`src/rtl/instr_aligner_pkg.sv`:
```
// Shared configuration for the instruction aligner: halfword width,
// RVC quadrant encoding and the compressed-instruction test.
`ifndef C_EXTENSION
`define C_EXTENSION 1
`endif

package instr_aligner_pkg;
    localparam int         HW_W          = 16;
    localparam logic [1:0] RVC_QUAD_FULL = 2'b11;
    localparam bit         C_EN_DEFAULT  = bit'(`C_EXTENSION);

    // A halfword starts a compressed instruction unless its low bits mark a full-width one.
    function automatic logic is_rvc(input logic [HW_W-1:0] hw, input bit c_en);
        return c_en && (hw[1:0] != RVC_QUAD_FULL);
    endfunction
endpackage

```
`src/rtl/instr_aligner_if.sv`:
```
// Fetch-side and decode-side handshake bundle of the instruction aligner.
// master = fetch/decode environment, slave = the aligner itself.
interface instr_aligner_if #(
    parameter int DEPTH_HW = 8
);
    localparam int LEVEL_W = $clog2(DEPTH_HW) + 1;

    logic               i_flush;
    logic [31:0]        i_flush_pc;
    logic               i_fetch_valid;
    logic               o_fetch_ready;
    logic [31:0]        i_fetch_data;
    logic               o_instr_valid;
    logic               i_instr_ready;
    logic [31:0]        o_instr;
    logic               o_instr_c;
    logic [31:0]        o_instr_pc;
    logic [LEVEL_W-1:0] o_level;

    modport master (
        output i_flush, i_flush_pc, i_fetch_valid, i_fetch_data, i_instr_ready,
        input  o_fetch_ready, o_instr_valid, o_instr, o_instr_c, o_instr_pc, o_level
    );

    modport slave (
        input  i_flush, i_flush_pc, i_fetch_valid, i_fetch_data, i_instr_ready,
        output o_fetch_ready, o_instr_valid, o_instr, o_instr_c, o_instr_pc, o_level
    );
endinterface

```
`src/rtl/instr_aligner_hw_queue.sv`:
```
// Halfword circular buffer: one write port taking a whole fetch word (or only
// its upper halfword), two read ports exposing the head and the halfword after it.
module instr_aligner_hw_queue
    import instr_aligner_pkg::*;
#(
    parameter int DEPTH_HW = 8
) (
    input  logic            clk,
    input  logic            rst,
    input  logic            clear,
    input  logic            push,
    input  logic            push_hi_only,
    input  logic [31:0]     data,
    input  logic            pop,
    input  logic            pop_two,
    output logic [HW_W-1:0] h0,
    output logic [HW_W-1:0] h1
);
    localparam int PTR_W = $clog2(DEPTH_HW);

    logic [HW_W-1:0]  mem [DEPTH_HW];
    logic [PTR_W-1:0] rd_ptr;
    logic [PTR_W-1:0] wr_ptr;

    // Pointers wrap naturally because DEPTH_HW is a power of two.
    always_ff @(posedge clk) begin
        if (rst || clear) begin
            rd_ptr <= '0;
            wr_ptr <= '0;
        end else begin
            if (push) wr_ptr <= wr_ptr + (push_hi_only ? PTR_W'(1) : PTR_W'(2));
            if (pop)  rd_ptr <= rd_ptr + (pop_two ? PTR_W'(2) : PTR_W'(1));
        end
    end

    // Storage is left unreset; the top never presents a slot that was not written.
    always_ff @(posedge clk) begin
        if (push && !rst && !clear) begin
            if (push_hi_only) begin
                mem[wr_ptr] <= data[31:16];
            end else begin
                mem[wr_ptr]              <= data[15:0];
                mem[wr_ptr + PTR_W'(1)]  <= data[31:16];
            end
        end
    end

    assign h0 = mem[rd_ptr];
    assign h1 = mem[rd_ptr + PTR_W'(1)];
endmodule

```
`src/rtl/instr_aligner.sv`:
```
// Halfword-granular prefetch queue between fetch and decode. Tracks fill level,
// the PC of the head instruction and the pending branch-target halfword skip.
module instr_aligner
    import instr_aligner_pkg::*;
#(
    parameter int          DEPTH_HW = 8,
    parameter bit          C_EN     = C_EN_DEFAULT,
    parameter logic [31:0] RESET_PC = 32'h0
) (
    input logic            i_clk,
    input logic            i_rst,
    instr_aligner_if.slave bus
);
    localparam int          LEVEL_W = $clog2(DEPTH_HW) + 1;
    localparam logic [31:0] PC_MASK = C_EN ? 32'hFFFF_FFFE : 32'hFFFF_FFFC;

    logic [LEVEL_W-1:0] level;
    logic [31:0]        pc;
    logic               skip;
    logic [HW_W-1:0]    h0;
    logic [HW_W-1:0]    h1;
    logic               head_c;
    logic               fetch_ready;
    logic               valid;
    logic               push;
    logic               pop;
    logic [LEVEL_W-1:0] push_cnt;
    logic [LEVEL_W-1:0] pop_cnt;

    instr_aligner_hw_queue #(.DEPTH_HW(DEPTH_HW)) u_queue (
        .clk          (i_clk),
        .rst          (i_rst),
        .clear        (bus.i_flush),
        .push         (push),
        .push_hi_only (skip),
        .data         (bus.i_fetch_data),
        .pop          (pop),
        .pop_two      (!head_c),
        .h0           (h0),
        .h1           (h1)
    );

    // Head decode and handshake qualification; fetch_ready depends only on registered level.
    always_comb begin
        head_c      = is_rvc(h0, C_EN);
        fetch_ready = (level <= LEVEL_W'(DEPTH_HW - 2));
        push        = bus.i_fetch_valid && fetch_ready && !bus.i_flush;
        valid       = !bus.i_flush &&
                      (head_c ? (level >= LEVEL_W'(1)) : (level >= LEVEL_W'(2)));
        pop         = valid && bus.i_instr_ready;
        push_cnt    = push ? (skip ? LEVEL_W'(1) : LEVEL_W'(2)) : '0;
        pop_cnt     = pop ? (head_c ? LEVEL_W'(1) : LEVEL_W'(2)) : '0;
    end

    // Level, head PC and skip flag; reset beats flush, flush beats push/pop.
    always_ff @(posedge i_clk) begin
        if (i_rst) begin
            level <= '0;
            pc    <= RESET_PC;
            skip  <= RESET_PC[1] & C_EN;
        end else if (bus.i_flush) begin
            level <= '0;
            pc    <= bus.i_flush_pc & PC_MASK;
            skip  <= bus.i_flush_pc[1] & C_EN;
        end else begin
            level <= level + push_cnt - pop_cnt;
            if (pop)  pc   <= pc + (head_c ? 32'd2 : 32'd4);
            if (push) skip <= 1'b0;
        end
    end

    assign bus.o_fetch_ready = fetch_ready;
    assign bus.o_instr_valid = valid;
    assign bus.o_instr       = !valid ? 32'h0 : (head_c ? {16'h0, h0} : {h1, h0});
    assign bus.o_instr_c     = valid && head_c;
    assign bus.o_instr_pc    = pc;
    assign bus.o_level       = level;
endmodule

```
`src/flat_wrapper.sv`:
```
// flat-port wrapper written by rule: the top's interface ports become plain ports
module instr_aligner_flat import instr_aligner_pkg::*;
#(
    parameter int          DEPTH_HW = 8,
    parameter bit          C_EN     = C_EN_DEFAULT,
    parameter logic [31:0] RESET_PC = 32'h0
)
  (i_clk, i_rst, bus_i_flush, bus_i_flush_pc, bus_i_fetch_valid, bus_i_fetch_data, bus_i_instr_ready, bus_o_fetch_ready, bus_o_instr_valid, bus_o_instr, bus_o_instr_c, bus_o_instr_pc, bus_o_level);
  instr_aligner_if #(.DEPTH_HW(DEPTH_HW)) bus_i ();
  input logic i_clk;
  input logic i_rst;
  input wire logic [$bits(bus_i.i_flush)-1:0] bus_i_flush;
  input wire logic [$bits(bus_i.i_flush_pc)-1:0] bus_i_flush_pc;
  input wire logic [$bits(bus_i.i_fetch_valid)-1:0] bus_i_fetch_valid;
  input wire logic [$bits(bus_i.i_fetch_data)-1:0] bus_i_fetch_data;
  input wire logic [$bits(bus_i.i_instr_ready)-1:0] bus_i_instr_ready;
  output wire logic [$bits(bus_i.o_fetch_ready)-1:0] bus_o_fetch_ready;
  output wire logic [$bits(bus_i.o_instr_valid)-1:0] bus_o_instr_valid;
  output wire logic [$bits(bus_i.o_instr)-1:0] bus_o_instr;
  output wire logic [$bits(bus_i.o_instr_c)-1:0] bus_o_instr_c;
  output wire logic [$bits(bus_i.o_instr_pc)-1:0] bus_o_instr_pc;
  output wire logic [$bits(bus_i.o_level)-1:0] bus_o_level;
  assign bus_i.i_flush = bus_i_flush;
  assign bus_i.i_flush_pc = bus_i_flush_pc;
  assign bus_i.i_fetch_valid = bus_i_fetch_valid;
  assign bus_i.i_fetch_data = bus_i_fetch_data;
  assign bus_i.i_instr_ready = bus_i_instr_ready;
  assign bus_o_fetch_ready = bus_i.o_fetch_ready;
  assign bus_o_instr_valid = bus_i.o_instr_valid;
  assign bus_o_instr = bus_i.o_instr;
  assign bus_o_instr_c = bus_i.o_instr_c;
  assign bus_o_instr_pc = bus_i.o_instr_pc;
  assign bus_o_level = bus_i.o_level;
  instr_aligner #(.DEPTH_HW(DEPTH_HW), .C_EN(C_EN), .RESET_PC(RESET_PC)) u_core (.i_clk(i_clk), .i_rst(i_rst), .bus(bus_i));
endmodule
```
`config.mk`:
```
export PLATFORM = ihp-sg13g2
export DESIGN_NAME = instr_aligner_flat
export DESIGN_NICKNAME = d
export VERILOG_FILES = /design/src/rtl/instr_aligner_pkg.sv /design/src/rtl/instr_aligner_if.sv /design/src/rtl/instr_aligner_hw_queue.sv /design/src/rtl/instr_aligner.sv /design/src/flat_wrapper.sv
export SDC_FILE = /design/constraint.sdc
export NUM_CORES = 1
export LEC_CHECK = 0
export BUFFER_PORTS_ARGS = -buffer_cell sg13g2_buf_2
export CORE_MARGIN = 18
export CORE_UTILIZATION = 45
export CTS_CLUSTER_DIAMETER = 100
export DETAILED_ROUTE_END_ITERATION = 7
export SYNTH_ARGS = -nofsm -noshare
export SYNTH_HDL_FRONTEND = slang
export SYNTH_HIERARCHICAL = 1
export SYNTH_SLANG_ARGS = --single-unit
```
`constraint.sdc`:
```
create_clock -name i_clk -period 2.7 [get_ports i_clk]
set_input_delay 0.27 -clock i_clk [delete_from_list [all_inputs] [get_ports i_clk]]
set_output_delay 0.27 -clock i_clk [all_outputs]
set_load 0.01 [all_outputs]
```
After elaboration in Yosys (flattened, before gate mapping)
Memories as Yosys holds them, arrays and structs flattened. A register that Yosys moved wholly into a read port is not among the register bits.
Cells that the tools add are included.
Operators by class
  add/subtract/negate cells: 7
  magnitude comparators: 3
  equality and inequality tests: 1
  muxes and demuxes: 23
  bitwise logic cells: 1
  reduce and logical (&&, ||, !) cells: 13
Operators with widths (count)
  $mux W32: 4
  $add A32 B32 Y32: 1
  $mux W16: 1
  $mux W1: 9
  $mux W3: 3
  $mux W2: 4
  $mux W4: 2
  $logic_and A1 B1 Y1: 7
  $add A3 B1 Y3 const B: 2
  $add A3 B2 Y3: 2
  $add A4 B4 Y4: 1
  $ge A4 B1 Y1 const B: 1
  $ge A4 B2 Y1 const B: 1
  $le A4 B3 Y1 const B: 1
  $reduce_bool A2 Y1: 2
  $sub A4 B4 Y4: 1
  $logic_not A1 Y1: 2
  $ne A2 B2 Y1 const B: 1
  $reduce_or A2 Y1: 1
  $logic_or A1 B1 Y1: 1
  $or A1 B1 Y1: 1
Word-level totals
  flip-flop bits (word level): 43
  RAM bits: 128
  bits of input ports: 69
  output and inout port bits: 71
  logic and storage cells: 55
  memories kept: 1
Memory list
  u_core.u_queue.mem: words 8, width 16, read ports 2, clocked after memory_dff 1, wr ports 2, RTL line instr_aligner_hw_queue.sv:21  | logic [HW_W-1:0] mem [DEPTH_HW];

Depth between registers and ports, before layout
Gate-level depths: netlist (run 1).
  depth in word-level cells: 8
  gate-level depth with buffers: 12
  depth with buffers taken out: 9

Hierarchy
Netlist (run 1), hierarchy kept.
Modules (own cells, without submodules)
  instr_aligner_hw_queue: times used 1, cells an instance 979, area each 16870.3 µm², seq. area each 6711.5 µm²
  instr_aligner: times used 1, cells an instance 335, area each 4728.3 µm², seq. area each 1763.6 µm²

Worst setup path after synthesis (run 1)
Ideal clock, no wire load.
  path type: register to register
  start point: reg with a tool-made name
  end point: reg u_core.pc[30] (netlist: u_core/bus.o_instr_pc[30])
  library setup time: 0.118 ns
  data arrival time: 1.963 ns
  setup slack: 0.619 ns
  stages on the path, launching flop included: 13
  path buffers: 3
  path through: dfrbpq_1 > buf_1 > buf_2 > mux4_1 > mux2_1 > nand2_2 > inv_2 > o21ai_1 > and3_1 > buf_2 > nand4_1 > or4_1 > and4_1
RTL lines
  end signal, assigned: RTL line instr_aligner.sv:63  | pc <= bus.i_flush_pc & PC_MASK;
  end signal, assigned: RTL line instr_aligner.sv:67  | if (pop) pc <= pc + (head_c ? 32'd2 : 32'd4);
  end, declared: RTL line instr_aligner.sv:18  | logic [31:0] pc;

==> impl_metrics.env, run 1 <==
export IMPL_io_pins=140
export IMPL_cp_arrival_ns=2.15
export IMPL_required_ns=2.43
export IMPL_slew_headroom_pct=76.6
export IMPL_synth_top_flop_cell="dfrbpq_1"
export IMPL_p_sw_w=0.00137
export IMPL_nets=1743
export IMPL_grtUsageTotal_pct=11.4
export IMPL_whs_ns=0.0723
export IMPL_grt_pass1_vias=11200
export IMPL_vias=11000
export IMPL_clkSinkCount=173
export IMPL_grt_max_degree=17
export IMPL_drv_fanout=1
export IMPL_status="finished, violations left"
export IMPL_p_sw_share_pct=19.0
export IMPL_root_buffer="buf_8"
export IMPL_metal3WireLength_mm=25.5
export IMPL_clkPwrFrac_pct=37.0
export IMPL_crit_path_end="bus_o_instr[4]"
export IMPL_min_period_ns=2.42
export IMPL_grt_overflow=0
export IMPL_port_buffers=137
export IMPL_area_delta_synth_final_pct=16.2
export IMPL_dpl_cell_count=1623
export IMPL_avgSynthCellArea_um2=16.4
export IMPL_finalHoldViolCount=0
export IMPL_fin_skew_ns=0.00974
export IMPL_drive_above_1_share_pct=15.1
export IMPL_maxCapViolations=0
export IMPL_grt_antenna_before_repair=0
export IMPL_ant_nets=0
export IMPL_setup_viol_count_final=0
export IMPL_p_int_w=0.00586
export IMPL_power_density_nw_per_um2=288
export IMPL_clockBufferDepth=3
export IMPL_coreArea_um2=47100
export IMPL_routed_wl_mm=56.8
export IMPL_drv_slew=0
export IMPL_post_route_drc_count=0
export IMPL_cts_made_buffers=49
export IMPL_reg2reg_depth=8
export IMPL_htree_levels=5
export IMPL_netlist_area_um2=21600
export IMPL_drt_pass1_iterations=5
export IMPL_r2r_end="u_core/u_queue/mem[2][8]"
export IMPL_drt_wirelength_per_cell_um=33.7
export IMPL_yosys_top_cells_count="255 x nand3_1, 173 x dfrbpq_1, 141 x nand2_1"
export IMPL_synth_seq_area_share_pct=39.2
export IMPL_drt_iter0_drc=683
export IMPL_clock_fmax_mhz=413
export IMPL_reg2reg_from="u_core/bus.o_level[2]"
export IMPL_yosysMostFrequentCell="nand3_1"
export IMPL_syn_inst=1314
export IMPL_synth_area_leaders="dfrbpq_1 39%, mux4_1 11%, nand3_1 11%"
export IMPL_synth_top_area_cell="dfrbpq_1"
export IMPL_metal2_length_mm=28.7
export IMPL_cp_end_kind="primary output"
export IMPL_cp_start_kind="flip-flop"
export IMPL_cts_tree="built"
export IMPL_seqPwrFrac_pct=53.5
export IMPL_hold_path_class="in -> reg"
export IMPL_die_area_um2=65100
export IMPL_fillers=2695
export IMPL_die_w_um=255
export IMPL_num_antenna_cells=0
export IMPL_p_leak_nw=1500
export IMPL_yosys_register_bits=173
export IMPL_ys_warn_count=5
export IMPL_power_frac_comb_pct=9.6
export IMPL_clk_pin_slew_ns=0.03
export IMPL_fp_dieH_um=255
export IMPL_clkLatencyLatePin_ns=0.38
export IMPL_failed_checks="max-fanout violations"
export IMPL_setup_tns_ns=0
export IMPL_synth_top_area_share_pct=39.2
export IMPL_fin_crit_sh_pct=89.6
export IMPL_total_power_w=0.00723
export IMPL_ys_types=40
export IMPL_grt_pass1_wl_mm=84.5
export IMPL_irDropWorstVdd_mv=5.03
export IMPL_via_per_inst=6.53
export IMPL_r2r_slack_ns=0.47
export IMPL_worst_pin_slew_ns=0.587
export IMPL_dp_hpwl_mm=43.5
export IMPL_rows=57
export IMPL_rsz0062_at_grt="false"
export IMPL_setup_worst_path_class="reg -> out"
export IMPL_initial_core_util_pct=45.9
export IMPL_cp_max_fo=8
export IMPL_instances_no_fill=1685
export IMPL_wl_metal4_mm=2.56
export IMPL_num_tap_cells=0
export IMPL_place_congestion=0.483
what timing repair did:
item / in CTS / in global routing
setup buffers: 0 / 0
gates resized for setup: 0 / 1
endpoints found under the setup margin: 0 / 9
hold buffers: 0 / 0
hold endpoints to repair: 0 / 0
stage by stage:
stage               setup slack (ns)  cell area [um2]  utilization (%)
detailed placement             0.347            23500             50.0
finish                         0.280            25100             53.4
CTS                           0.0659            25100             53.4
global route                  0.0532            25100             53.4
floorplan                      0.619            22800                -
global placement               0.382            23500             50.0
critical path, cell delays in order (launching register included):
cell and delay (ns):
dfrbpq_2 0.30, mux4_1 0.28, mux2_1 0.20, nand2_2 0.11, a21oi_2 0.15, nor2_1 0.18
buf_4 0.21, buf_2 0.16, and2_1 0.11, buf_2 0.08
area by class of cell:
type	instances	area, um2	share of cell area [%]
clock buffer	49	1500	5.99
multi-input combinational	954	11200	44.8
sequential	173	8480	33.8
clock inverter	13	70.8	0.282
timing repair buffer	286	2350	9.37
inverter	36	200	0.795
tie	174	1260	5.03
layout by cell type (no fill, tap or decap), types with 5 or more instances in the layout:
cell type  Yosys  layout
a21oi_1       30      30
a21oi_2       17      17
a221oi_1      18      18
and2_1        40      40
and3_1        22      22
buf_1         59     136
buf_16         2      16
buf_2         57     149
buf_8         21      33
dfrbpq_1     173     172
inv_1         34      47
mux2_1        44      44
mux4_1        64      64
nand2_1      141     141
nand2_2       20      20
nand2b_1       8       8
nand3_1      255     255
nand4_1       18      18
nor2_1        34      34
nor2b_1        7       7
nor3_1        37      37
nor4_1         7       7
nor4_2         5       5
o21ai_1      131     131
or2_1         10      10
or4_1          5       5
tiehi          2     173
xnor2_1       14      14
xor2_1         8       8
metal layers:
layer / global-route usage [%] / part of all wire, % / up-vias
Metal1: - / - / 5460
Metal2: 28.2 / 50 / 5158
Metal3: 18.3 / 45 / 373
Metal4: 0.233 / 4.5 / 14
Metal5: 0.0106 / 0.18 / -
kinds of logic (layout without fill, tap and decap cells):
logic type,after synthesis,count (layout),synth area share (%)
AO/OA/AOI/OAI,198,198,9.23
XOR/XNOR,22,22,1.48
buffers and inverters,184,384,8.62
flip-flops,173,173,39.2
multiplexers,108,108,15.0
other,3,174,0.101
AND/OR/NAND/NOR,626,626,26.3
state kept, by name (all words and copies together), names as in the netlist, named ones only:
name and flops:
u_core/skip 1, u_core/bus.o_level 4, u_core/u_queue/rd_ptr 3, u_core/u_queue/mem 128
u_core/bus.o_instr_pc 31, u_core/u_queue/wr_ptr 3
power by group through the flow:
stage	logic (W)	clock network, W	registers, W
after global placement	0.000672	0	0.00389
after global routing	0.000759	0.00280	0.00388
final	0.000691	0.00267	0.00387
after detailed placement	0.000682	0	0.00389
after floorplan	0.000526	0	0.00384
after CTS	0.000686	0.00269	0.00387
how the worst min path moves through the flow:
stage / from / end / cells after the start
2_1_floorplan: u_core/u_queue/mem[4][12] / u_core/u_queue/mem[4][12] / 2
3_5_place_dp: u_core/u_queue/mem[4][8] / u_core/u_queue/mem[4][8] / 2
4_1_cts: bus_i_flush_pc[28] / u_core/bus.o_instr_pc[28] / 3
3_3_place_gp: u_core/u_queue/mem[4][8] / u_core/u_queue/mem[4][8] / 2
6_report: bus_i_flush_pc[28] / u_core/bus.o_instr_pc[28] / 3
5_1_grt: bus_i_flush_pc[12] / u_core/bus.o_instr_pc[12] / 3
Power figures use the tool's default switching activity.
==> run 2: changes to the inputs <==
--- a/config.mk
+++ b/config.mk
@@ -10,7 +10,8 @@
 export CORE_UTILIZATION = 45
 export CTS_CLUSTER_DIAMETER = 100
 export DETAILED_ROUTE_END_ITERATION = 7
+export PLACE_DENSITY = 0.65
+export SETUP_SLACK_MARGIN = 0.2
 export SYNTH_ARGS = -nofsm -noshare
 export SYNTH_HDL_FRONTEND = slang
-export SYNTH_HIERARCHICAL = 1
 export SYNTH_SLANG_ARGS = --single-unit
==> impl_metrics.env, run 2 <==
export IMPL_status="finished, violations left"
export IMPL_failed_checks="max-fanout violations"
export IMPL_grt_max_degree=17
export IMPL_coreArea_um2=41900
export IMPL_multiInputGateArea_um2=9390
export IMPL_hold_path_class="in -> reg"
export IMPL_min_period_ns=2.32
export IMPL_p_leak_nw=1290
export IMPL_yosys_register_bits=173
export IMPL_avgSynthCellArea_um2=16.7
export IMPL_drv_fanout=1
export IMPL_synth_top_area_share_pct=44.3
export IMPL_power_density_nw_per_um2=313
export IMPL_grt_antenna_before_repair=0
export IMPL_place_congestion=0.565
export IMPL_vias=9784
export IMPL_root_buffer="buf_8"
export IMPL_fin_skew_ns=0.00516
export IMPL_irDropWorstVdd_mv=10.8
export IMPL_initial_core_util_pct=45.6
export IMPL_port_buffers=137
export IMPL_final_common_cell="nand2_1"
export IMPL_grt_pass1_wl_mm=73.1
export IMPL_worst_pin_slew_ns=0.566
export IMPL_fillers=2359
export IMPL_grt_overflow=0
export IMPL_rows=54
export IMPL_cts_tree="built"
export IMPL_nets=1570
export IMPL_ys_warn_count=1
export IMPL_cp_start_kind="flip-flop"
export IMPL_post_route_drc_count=0
export IMPL_drv_slew=0
export IMPL_htree_levels=5
export IMPL_io_pins=140
export IMPL_setup_viol_count_final=0
export IMPL_grtUsageTotal_pct=11.0
export IMPL_cp_max_fo=8
export IMPL_die_area_um2=58600
export IMPL_slew_headroom_pct=77.4
export IMPL_dp_hpwl_mm=36.7
export IMPL_rsz0062_at_grt="false"
export IMPL_clock_fmax_mhz=432
export IMPL_ant_nets=0
export IMPL_total_power_w=0.00722
export IMPL_setup_tns_ns=0
export IMPL_fp_dieH_um=242
export IMPL_drt_iter0_drc=579
export IMPL_area_delta_synth_final_pct=20.7
export IMPL_synth_seq_area_share_pct=44.3
export IMPL_die_w_um=242
export IMPL_routed_wl_mm=48.9
export IMPL_largest_reg_flops=128
export IMPL_synth_area_leaders="dfrbpq_1 44%, mux4_1 13%, nand2_1 9.5%"
export IMPL_ys_types=36
export IMPL_drt_pass1_iterations=5
export IMPL_regArea_um2=8480
export IMPL_clkSinkCount=173
export IMPL_grt_pass1_vias=9859
export IMPL_top_register="u_core.u_queue.mem"
export IMPL_via_per_inst=6.47
export IMPL_syn_inst=1146
export IMPL_maxCapViolations=0
export IMPL_synth_top_area_cell="dfrbpq_1"
export IMPL_netlist_area_um2=19100
export IMPL_clk_pin_slew_ns=0.03
export IMPL_clockBufferDepth=3
export IMPL_yosysMostFrequentCell="nand2_1"
export IMPL_cp_end_kind="primary output"
export IMPL_mostFrequentLayoutCells="250 x nand2_1, 173 x tiehi, 171 x dfrbpq_1"
export IMPL_clkLatencyLatePin_ns=0.38
export IMPL_setup_worst_path_class="reg -> out"
export IMPL_cts_made_buffers=49
export IMPL_finalHoldViolCount=0
export IMPL_cp_arrival_ns=2.05
export IMPL_drt_wirelength_per_cell_um=32.3
export IMPL_num_antenna_cells=0
export IMPL_drive_above_1_share_pct=14.6
export IMPL_yosys_top_cells_count="250 x nand2_1, 173 x dfrbpq_1, 117 x a22oi_1"
export IMPL_fin_crit_sh_pct=85.7
export IMPL_required_ns=2.43
export IMPL_num_tap_cells=0
export IMPL_synth_top_flop_cell="dfrbpq_1"
export IMPL_post_route_util_pct=55.0
-- run 2: cell count changes after synthesis, moves of 16 or more --
| cell | delta |
|---|---|
| a21oi_1 | +32 |
| a22oi_1 | +117 |
| and2_1 | -20 |
| buf_1 | +34 |
| buf_2 | -35 |
| buf_8 | -18 |
| mux2_1 | -39 |
| nand2_1 | +109 |
| nand2_2 | -16 |
| nand3_1 | -228 |
| nor2_1 | +31 |
| nor3_1 | -22 |
| o21ai_1 | -88 |
-- run 2: power breakdown --
group	internal (W)	switching, W
logic	0.000311	0.000331
clock network	0.00177	0.000891
registers	0.00378	0.000138
total	0.00586	0.00136
-- run 2: logic make-up (layout without fill, tap and decap cells) --
group / after synthesis / count (layout) / synth area share, %
and+or+nand+nor: 460 / 460 / 19.9
AOI/OAI and AO/OA: 255 / 255 / 14.1
DFF: 173 / 173 / 44.3
buffers and inverters: 164 / 358 / 6.61
xor gates and xnor gates: 23 / 23 / 1.75
muxes: 69 / 69 / 13.2
other: 2 / 174 / 0.0759
-- run 2: worst paths after layout --
check | from | end | slack (ns) | cells after the start
setup / recovery | flip-flop | bus_o_instr[24] | 0.38 | 11
hold / removal | bus_i_flush_pc[31] | u_core.bus.o_instr_pc[31] | 0.08 | 3
setup reg to reg | u_core.bus.o_level[1] | u_core.u_queue.mem[5][6] | 0.52 | 8
hold reg to reg | u_core.u_queue.mem[5][0] | u_core.u_queue.mem[5][0] | 0.31 | 2
-- run 2: what timing repair did --
item / in CTS / in global routing
setup buffers: 2 / 7
pin swaps: 0 / 2
endpoints found under the setup margin: 19 / 18
hold buffers: 0 / 0
resized for setup: 7 / 8
-- run 2: layer usage --
layer   vias up  routed length [um]  GRT usage [%]
Metal1     4843                   -              -
Metal2     4628               23600           26.0
Metal3      306               23200           18.7
Metal4        7                1940         0.0523
Metal5        -                  72              0
-- run 2: cell type report --
type	count	share of cell area (%)
Timing Repair Buffer	257	9.29
Inverter	39	0.936
Clock buffer	49	6.52
Sequential cell	173	36.8
Clock inverter	13	0.307
Multi-Input combinational cell	807	40.7
Tie cell	174	5.47
-- run 2: per-stage QoR --
| stage | setup WS, ns | hold WS, ns | std cells | instance area, um2 |
|---|---|---|---|---|
| 6_report | 0.385 | 0.0788 | 1512 | 23100 |
| 5_1_grt | 0.186 | 0.0494 | 1512 | 23100 |
| 4_1_cts | 0.212 | 0.0562 | 1505 | 23000 |
| 3_5_place_dp | 0.317 | 0.288 | 1441 | 21400 |
| 3_3_place_gp | 0.401 | 0.284 | 1441 | 21400 |
| 2_1_floorplan | 0.926 | 0.270 | 1318 | 20400 |
-- run 2: critical path, stage by stage (launching register included) --
cell and delay (ns):
dfrbpq_2 0.26, mux4_1 0.27, mux2_2 0.19, a21o_2 0.18
nand2_2 0.07, nand2_2 0.11, inv_2 0.06, and2_1 0.11
nand2_2 0.08, buf_4 0.13, a21oi_2 0.10, buf_2 0.11
==> run 3: changes to the inputs <==
--- a/config.mk
+++ b/config.mk
@@ -8,6 +8,7 @@
 export BUFFER_PORTS_ARGS = -buffer_cell sg13g2_buf_2
 export CORE_MARGIN = 18
 export CORE_UTILIZATION = 45
+export CTS_BUF_LIST = sg13g2_buf_4 sg13g2_buf_8
 export CTS_CLUSTER_DIAMETER = 100
 export DETAILED_ROUTE_END_ITERATION = 7
 export PLACE_DENSITY = 0.65
==> impl_metrics.env, run 3 (synthesis gave the netlist of run 2 again) <==
export IMPL_cp_max_fo=8
export IMPL_p_leak_nw=1300
export IMPL_slew_headroom_pct=77.2
export IMPL_setup_tns_ns=0
export IMPL_initial_core_util_pct=45.6
export IMPL_fin_skew_ns=0.00950
export IMPL_via_per_inst=6.45
export IMPL_cp_arrival_ns=2.04
export IMPL_cp_start_kind="flip-flop"
export IMPL_worst_pin_slew_ns=0.571
export IMPL_grt_pass1_wl_mm=73.1
export IMPL_ant_nets=0
export IMPL_drt_iter0_drc=611
export IMPL_fin_crit_sh_pct=85.4
export IMPL_dp_hpwl_mm=36.7
export IMPL_nets=1565
export IMPL_setup_viol_count_final=0
export IMPL_io_pins=140
export IMPL_hold_path_class="in -> reg"
export IMPL_area_delta_synth_final_pct=18.6
export IMPL_rows=54
export IMPL_root_buffer="buf_8"
export IMPL_routed_wl_mm=48.8
export IMPL_final_common_cell="nand2_1"
export IMPL_grt_antenna_before_repair=0
export IMPL_num_antenna_cells=0
export IMPL_num_tap_cells=0
export IMPL_required_ns=2.43
export IMPL_clockBufferDepth=3
export IMPL_fin_area_um2=22700
export IMPL_drive_above_1_share_pct=14.5
export IMPL_status="finished, violations left"
export IMPL_grt_pass1_vias=9851
export IMPL_top_register="u_core.u_queue.mem"
export IMPL_die_area_um2=58600
export IMPL_clkLatencyLatePin_ns=0.31
export IMPL_failed_checks="max-fanout violations"
export IMPL_clkSinkCount=173
export IMPL_grtUsageTotal_pct=11.0
export IMPL_fp_dieH_um=242
export IMPL_post_route_util_pct=54.1
export IMPL_maxCapViolations=0
export IMPL_port_buffers=137
export IMPL_cts_made_buffers=49
export IMPL_power_density_nw_per_um2=296
export IMPL_vias=9715
export IMPL_largest_reg_flops=128
export IMPL_coreArea_um2=41900
export IMPL_post_route_drc_count=0
export IMPL_place_congestion=0.565
export IMPL_rsz0062_at_grt="false"
export IMPL_drv_slew=0
export IMPL_drv_fanout=1
export IMPL_grt_max_degree=17
export IMPL_fillers=2385
export IMPL_finalHoldViolCount=0
export IMPL_setup_worst_path_class="reg -> out"
export IMPL_dpl_cell_area_um2=21400
export IMPL_irDropWorstVdd_mv=7.38
export IMPL_cts_tree="built"
export IMPL_clock_fmax_mhz=433
export IMPL_clk_pin_slew_ns=0.03
export IMPL_min_period_ns=2.31
export IMPL_drt_wirelength_per_cell_um=32.4
export IMPL_mostFrequentLayoutCells="250 x nand2_1, 173 x tiehi, 171 x dfrbpq_1"
export IMPL_grt_overflow=0
export IMPL_die_w_um=242
export IMPL_drt_pass1_iterations=5
export IMPL_cp_end_kind="primary output"
export IMPL_htree_levels=5
## run 3: report_power, final
part           internal [W]  switching, W  total, W
registers           0.00378      0.000135   0.00391
clock network       0.00134      0.000815   0.00216
logic              0.000308      0.000329  0.000638
## run 3: critical path, cell delays in order, from the launching register on
cell and delay [ns]:
dfrbpq_2 0.26, mux4_1 0.27, mux2_2 0.20, a21o_2 0.19, nand2_2 0.08, nand2_2 0.11
inv_2 0.05, and2_1 0.11, nand2_2 0.07, buf_2 0.14, a21oi_1 0.11, buf_2 0.11
## run 3: layer usage
layer	track usage, %	wire [um]
Metal2	25.8	23500
Metal3	18.7	23200
Metal4	0.149	2120
Metal5	0	0
## run 3: final timing paths
check	from	end	slack [ns]	cells after the start
worst min-delay path	bus_i_flush_pc[31]	u_core.bus.o_instr_pc[31]	0.14	3
worst min register to register	u_core.u_queue.mem[5][5]	u_core.u_queue.mem[5][5]	0.30	2
worst max-delay path	flip-flop	bus_o_instr[23]	0.39	11
worst max register to register	u_core.bus.o_level[1]	u_core.u_queue.mem[5][6]	0.52	8
## run 3: what timing repair did
item,in CTS,in global routing
pin swaps,0,1
endpoints found under the setup margin,16,19
setup buffers,0,4
hold buffers,0,0
resized for setup,4,8
## run 3: final cells by class
cell class	instances	area [um2]	share of cell area, %
Timing Repair Buffer	252	2100	9.26
Sequential cell	173	8480	37.4
Clock inverter	13	70.8	0.312
Tie cell	174	1260	5.57
Clock buffer	49	1160	5.10
Inverter	39	216	0.952
Multi-Input combinational cell	807	9390	41.4
## run 3: through the flow
| step | instances | hold WS [ns] | setup WS (ns) | total power, W |
|---|---|---|---|---|
| global placement | 1441 | 0.284 | 0.401 | 0.00454 |
| floorplan | 1318 | 0.270 | 0.926 | 0.00435 |
| global route | 1507 | 0.104 | 0.197 | 0.00691 |
| finish | 1507 | 0.142 | 0.393 | 0.00671 |
| detailed placement | 1441 | 0.288 | 0.317 | 0.00456 |
| CTS | 1503 | 0.121 | 0.228 | 0.00669 |
